[src/rtl/im_port_if.sv]
// Bundle of the fetch port, debug/loader port and instruction-memory port
// seen by the instruction-memory arbiter.
interface im_port_if #(
   parameter int AW = 11
);
   logic          if_req;
   logic [31:0]   if_addr;
   logic          if_gnt;
   logic          if_rvalid;
   logic [31:0]   if_rdata;
   logic          if_err;

   logic          dbg_req;
   logic          dbg_we;
   logic [31:0]   dbg_addr;
   logic [31:0]   dbg_wdata;
   logic          dbg_halt;
   logic          dbg_gnt;
   logic          dbg_rvalid;
   logic          dbg_err;
   logic [31:0]   dbg_rdata;

   logic          mem_ena;
   logic          mem_wea;
   logic [AW-1:0] mem_addr;
   logic [31:0]   mem_dina;
   logic [31:0]   mem_douta;

   logic [15:0]   stall_cnt;

   // Arbiter side
   modport slave (
      input  if_req, if_addr,
      input  dbg_req, dbg_we, dbg_addr, dbg_wdata, dbg_halt,
      input  mem_douta,
      output if_gnt, if_rvalid, if_rdata, if_err,
      output dbg_gnt, dbg_rvalid, dbg_err, dbg_rdata,
      output mem_ena, mem_wea, mem_addr, mem_dina,
      output stall_cnt
   );

   // Requester / memory side
   modport master (
      output if_req, if_addr,
      output dbg_req, dbg_we, dbg_addr, dbg_wdata, dbg_halt,
      output mem_douta,
      input  if_gnt, if_rvalid, if_rdata, if_err,
      input  dbg_gnt, dbg_rvalid, dbg_err, dbg_rdata,
      input  mem_ena, mem_wea, mem_addr, mem_dina,
      input  stall_cnt
   );
endinterface

[src/rtl/im_port_arbiter.sv]
// Round-robin arbiter sharing one instruction-memory port between instruction
// fetch and a debug/loader port, with a fixed one-cycle response path.
module im_port_arbiter #(
   parameter int AW = 11
) (
   input logic       clk,
   input logic       rst,
   im_port_if.slave  bus
);

   typedef enum logic {
      OWN_FETCH = 1'b0,
      OWN_DBG   = 1'b1
   } owner_t;

   owner_t        last_gnt_reg;
   owner_t        resp_owner_reg;
   logic          resp_valid_reg;
   logic          resp_write_reg;
   logic          resp_err_reg;
   logic [15:0]   stall_cnt_reg;

   logic          fetch_elig;
   logic          dbg_elig;
   logic          gnt_fetch;
   logic          gnt_dbg;
   logic          any_gnt;
   logic [31:0]   sel_addr;
   logic          addr_legal;
   logic          if_resp;
   logic          dbg_resp;
   logic [31:0]   resp_data;

   // Grants are gated by rst so every request-side output is quiet during reset.
   always_comb begin
      fetch_elig = bus.if_req & ~bus.dbg_halt & ~rst;
      dbg_elig   = bus.dbg_req & ~rst;
      gnt_dbg    = dbg_elig & (~fetch_elig | (last_gnt_reg == OWN_FETCH));
      gnt_fetch  = fetch_elig & ~gnt_dbg;
      any_gnt    = gnt_fetch | gnt_dbg;
      sel_addr   = gnt_dbg ? bus.dbg_addr : bus.if_addr;
      addr_legal = (sel_addr[1:0] == 2'b00) && (sel_addr[31:AW+2] == '0);
   end

   assign bus.if_gnt   = gnt_fetch;
   assign bus.dbg_gnt  = gnt_dbg;
   assign bus.mem_ena  = any_gnt & addr_legal;
   assign bus.mem_wea  = gnt_dbg & bus.dbg_we & addr_legal;
   assign bus.mem_addr = sel_addr[AW+1:2];
   assign bus.mem_dina = bus.dbg_wdata;

   always_ff @(posedge clk or posedge rst) begin
      if (rst) begin
         last_gnt_reg   <= OWN_DBG;
         resp_owner_reg <= OWN_FETCH;
         resp_valid_reg <= 1'b0;
         resp_write_reg <= 1'b0;
         resp_err_reg   <= 1'b0;
      end else begin
         resp_valid_reg <= any_gnt;
         if (any_gnt) begin
            resp_owner_reg <= gnt_dbg ? OWN_DBG : OWN_FETCH;
            resp_write_reg <= gnt_dbg & bus.dbg_we;
            resp_err_reg   <= ~addr_legal;
            last_gnt_reg   <= gnt_dbg ? OWN_DBG : OWN_FETCH;
         end
      end
   end

   // Starvation counter saturates instead of wrapping.
   always_ff @(posedge clk or posedge rst) begin
      if (rst) begin
         stall_cnt_reg <= '0;
      end else if (bus.if_req && !gnt_fetch && (stall_cnt_reg != 16'hFFFF)) begin
         stall_cnt_reg <= stall_cnt_reg + 16'd1;
      end
   end

   assign bus.stall_cnt = stall_cnt_reg;

   always_comb begin
      if_resp   = resp_valid_reg & (resp_owner_reg == OWN_FETCH);
      dbg_resp  = resp_valid_reg & (resp_owner_reg == OWN_DBG);
      resp_data = (resp_write_reg | resp_err_reg) ? 32'd0 : bus.mem_douta;
   end

   assign bus.if_rvalid  = if_resp;
   assign bus.if_err     = if_resp & resp_err_reg;
   assign bus.if_rdata   = if_resp ? resp_data : 32'd0;
   assign bus.dbg_rvalid = dbg_resp;
   assign bus.dbg_err    = dbg_resp & resp_err_reg;
   assign bus.dbg_rdata  = dbg_resp ? resp_data : 32'd0;

endmodule

[src/flat_wrapper.sv]
// flat-port wrapper written by rule: the top's interface ports become plain ports
module im_port_arbiter_flat 
#(
   parameter int AW = 11
)
  (clk, rst, bus_if_req, bus_if_addr, bus_dbg_req, bus_dbg_we, bus_dbg_addr, bus_dbg_wdata, bus_dbg_halt, bus_mem_douta, bus_if_gnt, bus_if_rvalid, bus_if_rdata, bus_if_err, bus_dbg_gnt, bus_dbg_rvalid, bus_dbg_err, bus_dbg_rdata, bus_mem_ena, bus_mem_wea, bus_mem_addr, bus_mem_dina, bus_stall_cnt);
  im_port_if #(.AW(AW)) bus_i ();
  input logic clk;
  input logic rst;
  input wire logic [$bits(bus_i.if_req)-1:0] bus_if_req;
  input wire logic [$bits(bus_i.if_addr)-1:0] bus_if_addr;
  input wire logic [$bits(bus_i.dbg_req)-1:0] bus_dbg_req;
  input wire logic [$bits(bus_i.dbg_we)-1:0] bus_dbg_we;
  input wire logic [$bits(bus_i.dbg_addr)-1:0] bus_dbg_addr;
  input wire logic [$bits(bus_i.dbg_wdata)-1:0] bus_dbg_wdata;
  input wire logic [$bits(bus_i.dbg_halt)-1:0] bus_dbg_halt;
  input wire logic [$bits(bus_i.mem_douta)-1:0] bus_mem_douta;
  output wire logic [$bits(bus_i.if_gnt)-1:0] bus_if_gnt;
  output wire logic [$bits(bus_i.if_rvalid)-1:0] bus_if_rvalid;
  output wire logic [$bits(bus_i.if_rdata)-1:0] bus_if_rdata;
  output wire logic [$bits(bus_i.if_err)-1:0] bus_if_err;
  output wire logic [$bits(bus_i.dbg_gnt)-1:0] bus_dbg_gnt;
  output wire logic [$bits(bus_i.dbg_rvalid)-1:0] bus_dbg_rvalid;
  output wire logic [$bits(bus_i.dbg_err)-1:0] bus_dbg_err;
  output wire logic [$bits(bus_i.dbg_rdata)-1:0] bus_dbg_rdata;
  output wire logic [$bits(bus_i.mem_ena)-1:0] bus_mem_ena;
  output wire logic [$bits(bus_i.mem_wea)-1:0] bus_mem_wea;
  output wire logic [$bits(bus_i.mem_addr)-1:0] bus_mem_addr;
  output wire logic [$bits(bus_i.mem_dina)-1:0] bus_mem_dina;
  output wire logic [$bits(bus_i.stall_cnt)-1:0] bus_stall_cnt;
  assign bus_i.if_req = bus_if_req;
  assign bus_i.if_addr = bus_if_addr;
  assign bus_i.dbg_req = bus_dbg_req;
  assign bus_i.dbg_we = bus_dbg_we;
  assign bus_i.dbg_addr = bus_dbg_addr;
  assign bus_i.dbg_wdata = bus_dbg_wdata;
  assign bus_i.dbg_halt = bus_dbg_halt;
  assign bus_i.mem_douta = bus_mem_douta;
  assign bus_if_gnt = bus_i.if_gnt;
  assign bus_if_rvalid = bus_i.if_rvalid;
  assign bus_if_rdata = bus_i.if_rdata;
  assign bus_if_err = bus_i.if_err;
  assign bus_dbg_gnt = bus_i.dbg_gnt;
  assign bus_dbg_rvalid = bus_i.dbg_rvalid;
  assign bus_dbg_err = bus_i.dbg_err;
  assign bus_dbg_rdata = bus_i.dbg_rdata;
  assign bus_mem_ena = bus_i.mem_ena;
  assign bus_mem_wea = bus_i.mem_wea;
  assign bus_mem_addr = bus_i.mem_addr;
  assign bus_mem_dina = bus_i.mem_dina;
  assign bus_stall_cnt = bus_i.stall_cnt;
  im_port_arbiter #(.AW(AW)) u_core (.clk(clk), .rst(rst), .bus(bus_i));
endmodule
[config.mk]
export PLATFORM = ihp-sg13g2
export DESIGN_NAME = im_port_arbiter_flat
export DESIGN_NICKNAME = d
export VERILOG_FILES = /design/src/rtl/im_port_if.sv /design/src/rtl/im_port_arbiter.sv /design/src/flat_wrapper.sv
export SDC_FILE = /design/constraint.sdc
export NUM_CORES = 1
export LEC_CHECK = 0
export BUFFER_PORTS_ARGS = -buffer_cell sg13g2_buf_2
export CORE_UTILIZATION = 30
export DETAILED_ROUTE_END_ITERATION = 16
export HOLD_SLACK_MARGIN = 0.08
export PLACE_DENSITY = 0.71
export RECOVER_POWER = 50
export SYNTH_ARGS = -nofsm -noshare
export SYNTH_HDL_FRONTEND = slang
export SYNTH_SLANG_ARGS = --single-unit
[constraint.sdc]
create_clock -name clk -period 3.5 [get_ports clk]
set_clock_uncertainty 0.2 [all_clocks]
set_input_delay 1.05 -clock clk [delete_from_list [all_inputs] [get_ports clk]]
set_output_delay 1.05 -clock clk [all_outputs]
set_load 0.02 [all_outputs]
* Word-level counts from Yosys, hierarchy flattened
Cells that the tools add are included.
Operators by class: $add $sub $neg 1, equality and inequality tests 1, mux-type cells 5, bitwise operators 22, reductions and logical operators 6
Operators with widths (count):
- two-way mux 32 bit | 4
- logical NOT 19 bit | 1
- adder 16 x 1 -> 16 bit (second input constant) | 1
- != test 16 bit (second input constant) | 1
- bitwise AND 1 bit | 12
- inverter 1 bit | 7
- logical AND 1 bit | 3
- OR 1 bit | 3
- logical NOT 2 bit | 1
- logical NOT 1 bit | 1
- two-way mux 1 bit | 1
Storage, ports and cells: flip-flop bits (word level) 21, output and inout bits 131, word-level logic and storage cells 41

* Depth between registers and ports, before layout
Gate-level depths: netlist of the first run.
depth in word-level cells 11, mapped depth 6

* Least setup slack after synthesis of the first run
No wires, ideal clock.
kind input -> output, start point input rst, end point output bus_mem_addr[10], data arrival time 2116 ps, slack 134 ps, cell stages on the path 6, cells stage by stage inv_1 nand2_1 or2_2 inv_4 buf_4 mux2_1
Between the ends: longest elaborated chain between the ends 6, elaborated cells on any way between the ends 7, those cells by class 1 x mux; 6 x bitwise
Ends and longest elaborated chain:
- start: declaration | line flat_wrapper.sv:9 | input logic rst;
- inverter 1 bit * | line im_port_arbiter.sv:36, im_port_arbiter.sv:37
- bitwise AND 1 bit | line im_port_arbiter.sv:36 | fetch_elig = bus.if_req & ~bus.dbg_halt & ~rst;
- inverter 1 bit | line im_port_arbiter.sv:38 | gnt_dbg = dbg_elig & (~fetch_elig | (last_gnt_reg == OWN_FETCH));
- OR 1 bit | line im_port_arbiter.sv:38
- bitwise AND 1 bit * | line im_port_arbiter.sv:38
- via bus_dbg_gnt | line flat_wrapper.sv:22 | output wire logic [$bits(bus_i.dbg_gnt)-1:0] bus_dbg_gnt;
- two-way mux 32 bit * | line im_port_arbiter.sv:41 | sel_addr = gnt_dbg ? bus.dbg_addr : bus.if_addr;
- end: declaration | line flat_wrapper.sv:28 | output wire logic [$bits(bus_i.mem_addr)-1:0] bus_mem_addr;
Mark *: on every way through the listed nets, which the timed path passes. The rest lies on a longest branch.

* Final worst setup path of the first run
start point input rst, end point output bus_mem_addr[6]
Between the ends: longest elaborated chain between the ends 6, elaborated cells on any way between the ends 7, those cells by class 1 x mux; 6 x bitwise
Ends and longest elaborated chain (line):
- inverter 1 bit * | im_port_arbiter.sv:36, im_port_arbiter.sv:37
- bitwise AND 1 bit | im_port_arbiter.sv:36
- inverter 1 bit | im_port_arbiter.sv:38
- OR 1 bit | im_port_arbiter.sv:38
- bitwise AND 1 bit * | im_port_arbiter.sv:38
- two-way mux 32 bit * | im_port_arbiter.sv:41
Mark *: on every way between the ends. The rest lies on a longest branch, timed or not.

==> flow_summary_export.csv, run 1 <==
group,metric,value,unit
status,outcome,"complete, no violations",
worst_setup_path,endpoint_kind,"output pin",
route,vias,2240,
sta,finalHoldViolations,0,
clocking,cts_buffer_depth,2,
route,dr.pass1.iters,4,
cells_and_area,largest_reg_flops,16,
flow_run,cap_violations,0,
min_path,min_path_cells,2,
cells_and_area,final_util,46.2,%
sta,final.setup.tns,0,ns
power_and_ir_drop,finalPower,0.000676,W
yosys,ys_warn_count,1,
die,taps,0,
grt,grt_pass1_wl,16800,microns
grt,grt_max_degree,9,
route,route.detailed.drc,0,
worst_setup_path,cp_max_fo,8,
yosys,ys_ff_latch,21,
clocking,holdBufCountCts,0,
clocking,postCtsSetupBuffers,0,
die,fp.dieH,141,microns
clocking,clock-sinks,21,
clocking,clockRootBuffer,"buf_4",
clocking,numCtsBuffers,5,
cells_and_area,multi_input_area,1930,sq um
sta,period_minus_slack,3.34,ns
clocking,post_cts_resized,0,
grt,antenna_found_initial,0,
route,routedWlPerCell,26.3,microns
worst_setup_path,start_kind,"primary input",
worst_setup_path,crit_arrival,2.09,ns
yosys,netlist_area,3370,sq um
yosys,synthTopCellsByCount,"74 x and2_1, 39 x buf_1, 22 x mux2_1",
sta,rsz0062_at_grt,"false",
power_and_ir_drop,p_leak,383,nW
die,core,10800,sq um
sta,timing.fmax,0.299,GHz
die,die_x,141,microns
power_and_ir_drop,p_per_area,136,nW/um^2
yosys,synth_top_area_cell,"dfrbpq_1",
sta,slew_violations,0,
sta,tightest_slew,0.341,ns
min_path,worstHoldPathType,"flip-flop to flip-flop",
route,drtIter0Drc,135,
yosys,synthFlopType,"dfrbpq_1",
die,start_util,31.2,%
route,viasPerCell,5.14,
cells_and_area,drive_gt1_share,42.7,%
route,routed_wl,11500,microns
yosys,synth_top_area_share,30.6,%
yosys,synth_area_leaders,"dfrbpq_1 31%, and2_1 20%, mux2_1 12%, buf_1 8.4%, nor4_1 2.9%",
die,rows,27,
worst_setup_path,worstSetupPathType,"primary input to output pin",
sta,fin_crit_sh,95.5,%
yosys,synthCells,257,
worst_setup_path,cp.required,2.25,ns
cells_and_area,area_growth,48.1,%
sta,setup_viol,0,
die,ioPinCount,265,
route,postRouteAntennaNets,0,
power_and_ir_drop,max-vdd-ir-drop,3.57,mV
grt,grt_pass1_vias,2333,
placed_design,gp_congestion,0.613,
worst_setup_path,rrSetupSlack,2.12,ns
yosys,ys_seq_area_share,30.6,%
worst_setup_path,reg2reg_depth,4,
clocking,clk_latency,0.19,ns
placed_design,io_buffers,200,
cells_and_area,seq_area,1030,sq um
yosys,post-synth-top-count-cell,"and2_1",
die,die_area,19900,sq um
placed_design,dp_hpwl,10200,microns
clocking,cts_tree,"built",
grt,grt-ovfl-total,0,
clocking,h-tree-depth,2,
cells_and_area,nFillCells,709,
yosys,synth_cell_types,29,
cells_and_area,diodes,0,
clocking,path_clk_slew,0.04,ns
yosys,synth.net_count,391,
sta,slew_headroom,86.4,%
grt,grt.total_usage,7.51,%
cells_and_area,nets,569,
yosys,avgSynthCellArea,13.1,sq um
sta,drv_fanout,0,
[layer usage]
layer	part of all wire, %	up-vias	track usage [%]	routed length, microns
Metal3	46	58	12.1	5270
Metal4	2.9	0	0.421	328
Metal5	0	-	0	0
Metal2	51	971	18.3	5870
Metal1	-	1211	-	-
[worst max-delay path: stages]
cell and delay [ns]:
buf_1 0.07, inv_1 0.11, nand2_1 0.11, or2_2 0.18, inv_4 0.05, buf_1 0.21
mux2_1 0.21, buf_2 0.11
[where the power goes]
group / internal (W) / switching [W] / total [W]
clock: 0.0000551 / 0.0000499 / 0.000105
combinational: 0.0000795 / 0.0000875 / 0.000167
sequential: 0.000375 / 0.0000290 / 0.000404
[worst paths after layout]
path / from / endpoint
worst max-delay path: rst / bus_mem_addr[6]
worst min-delay path: u_core.resp_write_reg$_DFFE_PP0P_ / u_core.resp_write_reg$_DFFE_PP0P_
worst max register to register: u_core.bus.stall_cnt[0]$_DFFE_PP0P_ / u_core.bus.stall_cnt[14]$_DFFE_PP0P_
worst min register to register: u_core.resp_write_reg$_DFFE_PP0P_ / u_core.resp_write_reg$_DFFE_PP0P_
max in group asynchronous: rst / u_core.bus.stall_cnt[11]$_DFFE_PP0P_
min in group asynchronous: rst / u_core.bus.stall_cnt[6]$_DFFE_PP0P_
[metrics by stage]
step | setup slack, ns | instances | instance area, sq um | hold slack (ns)
5_1_grt | 0.0311 | 436 | 4980 | 0.124
3_5_place_dp | 0.143 | 428 | 4960 | 0.0982
4_1_cts | 0.142 | 436 | 5050 | 0.109
2_1_floorplan | 0.134 | 257 | 3370 | 0.0676
6_report | 0.159 | 436 | 4980 | 0.102
3_3_place_gp | 0.222 | 428 | 4960 | 0.0932
[layout make-up]
| type | count | area share, % |
|---|---|---|
| Clock buffer | 5 | 1.46 |
| Clock inverter | 3 | 0.328 |
| Inverter | 10 | 1.20 |
| Multi-Input combinational cell | 183 | 38.7 |
| Sequential cell | 21 | 20.6 |
| Timing Repair Buffer | 214 | 37.6 |
[cell families (layout without fill, tap and decap cells)]
family	after synthesis	count (layout)	share of synthesized area, %
muxes	22	22	11.9
and+or+nand+nor	139	139	39.8
xor gates and xnor gates	1	1	0.431
buffers and inverters	53	232	11.4
DFF	21	21	30.6
AOI/OAI and AO/OA	21	21	5.93
[cell usage in the layout, fill, tap and decap left out, drive strengths merged, types with 2 or more instances in the layout]
cell type,count
or3,3
nand4,5
buf,219
nor2,5
or2,4
nor3,7
nand3,6
nand2,13
and3,3
dfrbpq,21
or4,3
inv,13
and4,3
a21oi,10
mux2,22
nor4,11
a21o,2
o21ai,8
and2,74
(Power assumes the default switching activity.)
==> inputs of run 2 (changes only) <==
CELL_PAD_IN_SITES_DETAIL_PLACEMENT = 1   (was default)
CELL_PAD_IN_SITES_GLOBAL_PLACEMENT = 1   (was default)
CORE_UTILIZATION = 23   (was 30)
PLACE_DENSITY = default   (was 0.71)
PLACE_DENSITY_LB_ADDON = 0.1   (was default)
==> flow_summary_export.csv, run 2 (synthesized netlist as in run 1, its figures left out) <==
group,metric,value,unit
sta,slew_headroom,85.0,%
status,outcome,"complete, no violations",
die,ioPinCount,265,
route,route.detailed.drc,0,
die,start_util,23.8,%
clocking,cts_buffer_depth,2,
worst_setup_path,start_kind,"primary input",
cells_and_area,most-common-layout-cells,"178 x buf_2, 74 x and2_1, 36 x buf_1",
worst_setup_path,cp_max_fo,8,
sta,slew_violations,0,
worst_setup_path,cp.required,2.25,ns
power_and_ir_drop,p_per_area,138,nW/um^2
worst_setup_path,slowest_delay,0.22,ns
placed_design,gp_congestion,0.562,
worst_setup_path,path_cells,"buf_1 > inv_1 > nand2_1 > or2_2 > inv_4 > buf_1 > mux2_1 > buf_2",
sta,tightest_slew,0.376,ns
clocking,h-tree-depth,2,
route,postRouteAntennaNets,0,
die,rows,31,
grt,grt_pass1_vias,2458,
clocking,post_cts_resized,0,
sta,setup_viol,0,
placed_design,dp_hpwl,11700,microns
clocking,clockRootBuffer,"buf_4",
route,drtIter0Drc,86,
cells_and_area,layout_commonest_cell,"buf_2",
sta,worst_slack,0.155,ns
clocking,cts_tree,"built",
route,vias,2285,
power_and_ir_drop,p_leak,554,nW
sta,final.setup.tns,0,ns
route,viasPerCell,5.24,
grt,antenna_found_initial,0,
die,core,14100,sq um
cells_and_area,area_growth,48.1,%
clocking,clock-sinks,21,
worst_setup_path,worstSetupPathType,"primary input to output pin",
worst_setup_path,crit_top_cell,"buf_1",
sta,rsz0062_at_grt,"false",
sta,finalHoldViolations,0,
die,taps,0,
placed_design,dp_slack,0.150,ns
worst_setup_path,cp_slowest_cell,"mux2_1",
placed_design,dp_cells,428,
route,routed_wl,13100,microns
cells_and_area,nets,569,
clocking,numCtsBuffers,5,
sta,drv_fanout,0,
clocking,holdBufCountCts,0,
die,die_area,24300,sq um
sta,timing.fmax,0.299,GHz
min_path,worstHoldPathType,"flip-flop to flip-flop",
placed_design,io_buffers,200,
sta,period_minus_slack,3.34,ns
clocking,postCtsSetupBuffers,0,
cells_and_area,diodes,0,
power_and_ir_drop,max-vdd-ir-drop,2.38,mV
worst_setup_path,endpoint_kind,"output pin",
sta,fin_crit_sh,95.6,%
worst_setup_path,crit_arrival,2.09,ns
grt,grt_pass1_wl,18600,microns
clocking,path_clk_slew,0.04,ns
power_and_ir_drop,finalPower,0.000686,W
grt,grt_max_degree,9,
flow_run,cap_violations,0,
placed_design,place_area,4960,sq um
route,routedWlPerCell,30.1,microns
die,fp.dieH,156,microns
grt,grt-ovfl-total,0,
die,die_x,156,microns
cells_and_area,largest_reg_flops,16,
cells_and_area,design_area,4980,sq um
grt,grt.total_usage,6.93,%
cells_and_area,fin_cells,436,
clocking,clk_latency,0.19,ns
cells_and_area,drive_gt1_share,42.7,%
route,dr.pass1.iters,4,
## run 2: path summary, 6_finish.rpt
kind | from | slack [ns] | depth (start not counted) | endpoint
setup / recovery | rst | 0.16 | 8 | bus_mem_addr[5]
hold / removal | u_core.bus.stall_cnt[15]$_DFFE_PP0P_ | 0.11 | 1 | u_core.bus.stall_cnt[15]$_DFFE_PP0P_
setup reg to reg | u_core.bus.stall_cnt[0]$_DFFE_PP0P_ | 2.13 | 4 | u_core.bus.stall_cnt[14]$_DFFE_PP0P_
hold reg to reg | u_core.bus.stall_cnt[15]$_DFFE_PP0P_ | 0.11 | 1 | u_core.bus.stall_cnt[15]$_DFFE_PP0P_
max in group asynchronous | rst | 1.84 | 3 | u_core.bus.stall_cnt[11]$_DFFE_PP0P_
min in group asynchronous | rst | 0.96 | 2 | u_core.bus.stall_cnt[4]$_DFFE_PP0P_
## run 2: layout make-up
cell class | instances | area, sq um
inverters | 10 | 59.9
flip-flops and latches | 21 | 1030
repair buffers | 214 | 1880
clock buffers | 5 | 72.6
fillers | 1114 | 9130
multi-input cells | 183 | 1930
clock inverters | 3 | 16.3
## run 2: report_power, final
group	total, W	switching [W]	internal (W)
Clock	0.000112	0.0000564	0.0000552
Combinational	0.000170	0.0000903	0.0000795
Sequential	0.000405	0.0000298	0.000375
## run 2: worst max-delay path, delay by kind of cell
kind	cells	cell delay, ns
buffers and inverters	5	0.54
multiplexers	1	0.22
AND/OR/NAND/NOR	2	0.29
## run 2: per-stage QoR
step,hold slack (ns),util [%]
2_1_floorplan,0.0676,-
3_3_place_gp,0.0974,35.1
3_5_place_dp,0.101,35.1
4_1_cts,0.115,35.7
5_1_grt,0.130,35.3
6_report,0.112,35.3
## run 2: metal layers
layer	share of wire (%)	vias to the layer above	GRT usage [%]	routed length [microns]
Metal1	-	1202	-	-
Metal2	56	1055	18.0	7330
Metal3	43	28	10.5	5630
Metal4	1.4	0	0.0752	181
Metal5	0	-	0	0
==> inputs of run 3 (changes only) <==
BUFFER_PORTS_ARGS = default   (was -buffer_cell sg13g2_buf_2)
CORE_UTILIZATION = 30   (was 23)
DONT_BUFFER_PORTS = 1   (was default)
==> flow_summary_export.csv, run 3 (synthesized netlist as in run 1, its figures left out) <==
group,metric,value,unit
status,outcome,"complete, no violations",
min_path,min_path_cells,2,
worst_setup_path,cp.required,2.25,ns
sta,drv_fanout,0,
grt,grt_max_degree,9,
cells_and_area,drive_gt1_share,3.39,%
route,vias,1646,
sta,rsz0062_at_grt,"false",
clocking,path_clk_slew,0.04,ns
die,core,10800,sq um
die,taps,0,
worst_setup_path,reg2reg_depth,4,
power_and_ir_drop,p_per_area,195,nW/um^2
power_and_ir_drop,max-vdd-ir-drop,1.26,mV
placed_design,io_buffers,0,
clocking,holdBufCountCts,0,
flow_run,cap_violations,0,
clocking,numCtsBuffers,5,
power_and_ir_drop,p_leak,460,nW
clocking,post_cts_resized,0,
sta,period_minus_slack,3.22,ns
cells_and_area,nets,369,
die,die_x,141,microns
grt,antenna_found_initial,0,
die,rows,27,
route,routed_wl,10100,microns
min_path,hold_end,"u_core.resp_write_reg$_DFFE_PP0P_",
route,dr.pass1.iters,4,
worst_setup_path,slowest_delay,0.27,ns
sta,slew_headroom,85.4,%
clocking,clockRootBuffer,"buf_4",
sta,final.setup.tns,0,ns
worst_setup_path,start_kind,"primary input",
cells_and_area,area_growth,-4.64,%
cells_and_area,diodes,0,
worst_setup_path,r2r-start,"u_core.bus.stall_cnt[0]$_DFFE_PP0P_",
route,drtIter0Drc,68,
grt,grt_pass1_wl,14200,microns
die,ioPinCount,265,
sta,finalHoldViolations,0,
power_and_ir_drop,clock_power_share,17.9,%
worst_setup_path,cp_max_fo,7,
worst_setup_path,worstSetupPathType,"primary input to output pin",
route,viasPerCell,6.97,
die,die_area,19900,sq um
min_path,hold_path.startpoint,"u_core.resp_write_reg$_DFFE_PP0P_",
grt,grt-ovfl-total,0,
sta,fin_hold_ws,0.107,ns
route,route.detailed.drc,0,
min_path,worstHoldPathType,"flip-flop to flip-flop",
sta,slew_violations,0,
cells_and_area,largest_reg_flops,16,
sta,timing.fmax,0.310,GHz
power_and_ir_drop,combinationalPowerShare,13.0,%
grt,grt.total_usage,6.48,%
cells_and_area,layout_commonest_cell,"and2_1",
worst_setup_path,rr_endpoint,"u_core.bus.stall_cnt[14]$_DFFE_PP0P_",
sta,fin_crit_sh,92.1,%
power_and_ir_drop,power_frac_seq,69.1,%
worst_setup_path,crit_arrival,1.97,ns
placed_design,dp_hpwl,9000,microns
clocking,h-tree-depth,2,
power_and_ir_drop,p_switching,0.000160,W
worst_setup_path,rrSetupSlack,2.05,ns
cells_and_area,most-common-layout-cells,"74 x and2_1, 22 x mux2_1, 21 x dfrbpq_1",
power_and_ir_drop,swShare,25.5,%
clocking,cts_tree,"built",
sta,setup_viol,0,
sta,tightest_slew,0.366,ns
grt,grt_pass1_vias,1733,
power_and_ir_drop,p_int,0.000465,W
route,routedWlPerCell,42.6,microns
worst_setup_path,endpoint_kind,"output pin",
die,fp.dieH,141,microns
die,start_util,31.2,%
clocking,postCtsSetupBuffers,0,
placed_design,gp_congestion,0.583,
clocking,clk_latency,0.19,ns
clocking,clock-sinks,21,
worst_setup_path,cp_slowest_cell,"mux2_1",
route,postRouteAntennaNets,0,
worst_setup_path,path_cells,"inv_1 > nand2_1 > or2_2 > inv_4 > buf_1 > mux2_1",
clocking,cts_buffer_depth,2,
-- run 3: cell count changes in the layout (fill, tap and decap cells not counted) --
| cell | delta |
|---|---|
| buf_2 | -178 |
| buf_1 | -22 |
-- run 3: stage by stage --
stage	instances	setup slack (ns)	power [W]	instance area [sq um]	utilization [%]
after CTS	236	0.249	0.000634	3230	30.0
final	236	0.276	0.000625	3210	29.8
after floorplan	257	0.134	0.000511	3370	-
after global routing	236	0.183	0.000658	3210	29.8
after global placement	228	0.283	0.000517	3140	29.2
after detailed placement	228	0.250	0.000524	3140	29.2
-- run 3: worst max path at each step --
stage,startpoint,endpoint,slack (ns),cells past startpoint
floorplan,rst,bus_mem_addr[10],0.13,6
global placement,rst,bus_mem_addr[1],0.28,6
detailed placement,rst,bus_mem_addr[9],0.25,6
CTS,rst,bus_mem_addr[9],0.25,6
global route,rst,bus_mem_addr[9],0.18,6
finish,rst,bus_mem_addr[9],0.28,6
-- run 3: worst max-delay path, delay by kind of cell --
kind	cells	cell delay [ns]
multiplexers	1	0.27
buffers and inverters	3	0.36
AND/OR/NAND/NOR	2	0.30
-- run 3: layer usage --
metal | vias up | wire length, microns | global-route usage [%]
Metal5 | - | 0 | 0
Metal4 | 0 | 64 | 0.0468
Metal3 | 22 | 4580 | 10.1
Metal1 | 807 | - | -
Metal2 | 817 | 5420 | 16.6
-- run 3: layout make-up --
class / instances / area (sq um)
flip-flops and latches: 21 / 1030
multi-input cells: 183 / 1930
fillers: 819 / 7570
clock inverters: 3 / 16.3
clock buffers: 5 / 72.6
inverters: 10 / 59.9
repair buffers: 14 / 102
-- run 3: power groups by stage --
| stage | Sequential, W | Combinational, W | Clock [W] |
|---|---|---|---|
| final | 0.000432 | 0.0000816 | 0.000112 |
| after global routing | 0.000442 | 0.0000919 | 0.000124 |
| after global placement | 0.000437 | 0.0000799 | 0 |
| after CTS | 0.000436 | 0.0000841 | 0.000114 |
| after detailed placement | 0.000440 | 0.0000839 | 0 |
| after floorplan | 0.000421 | 0.0000892 | 0 |
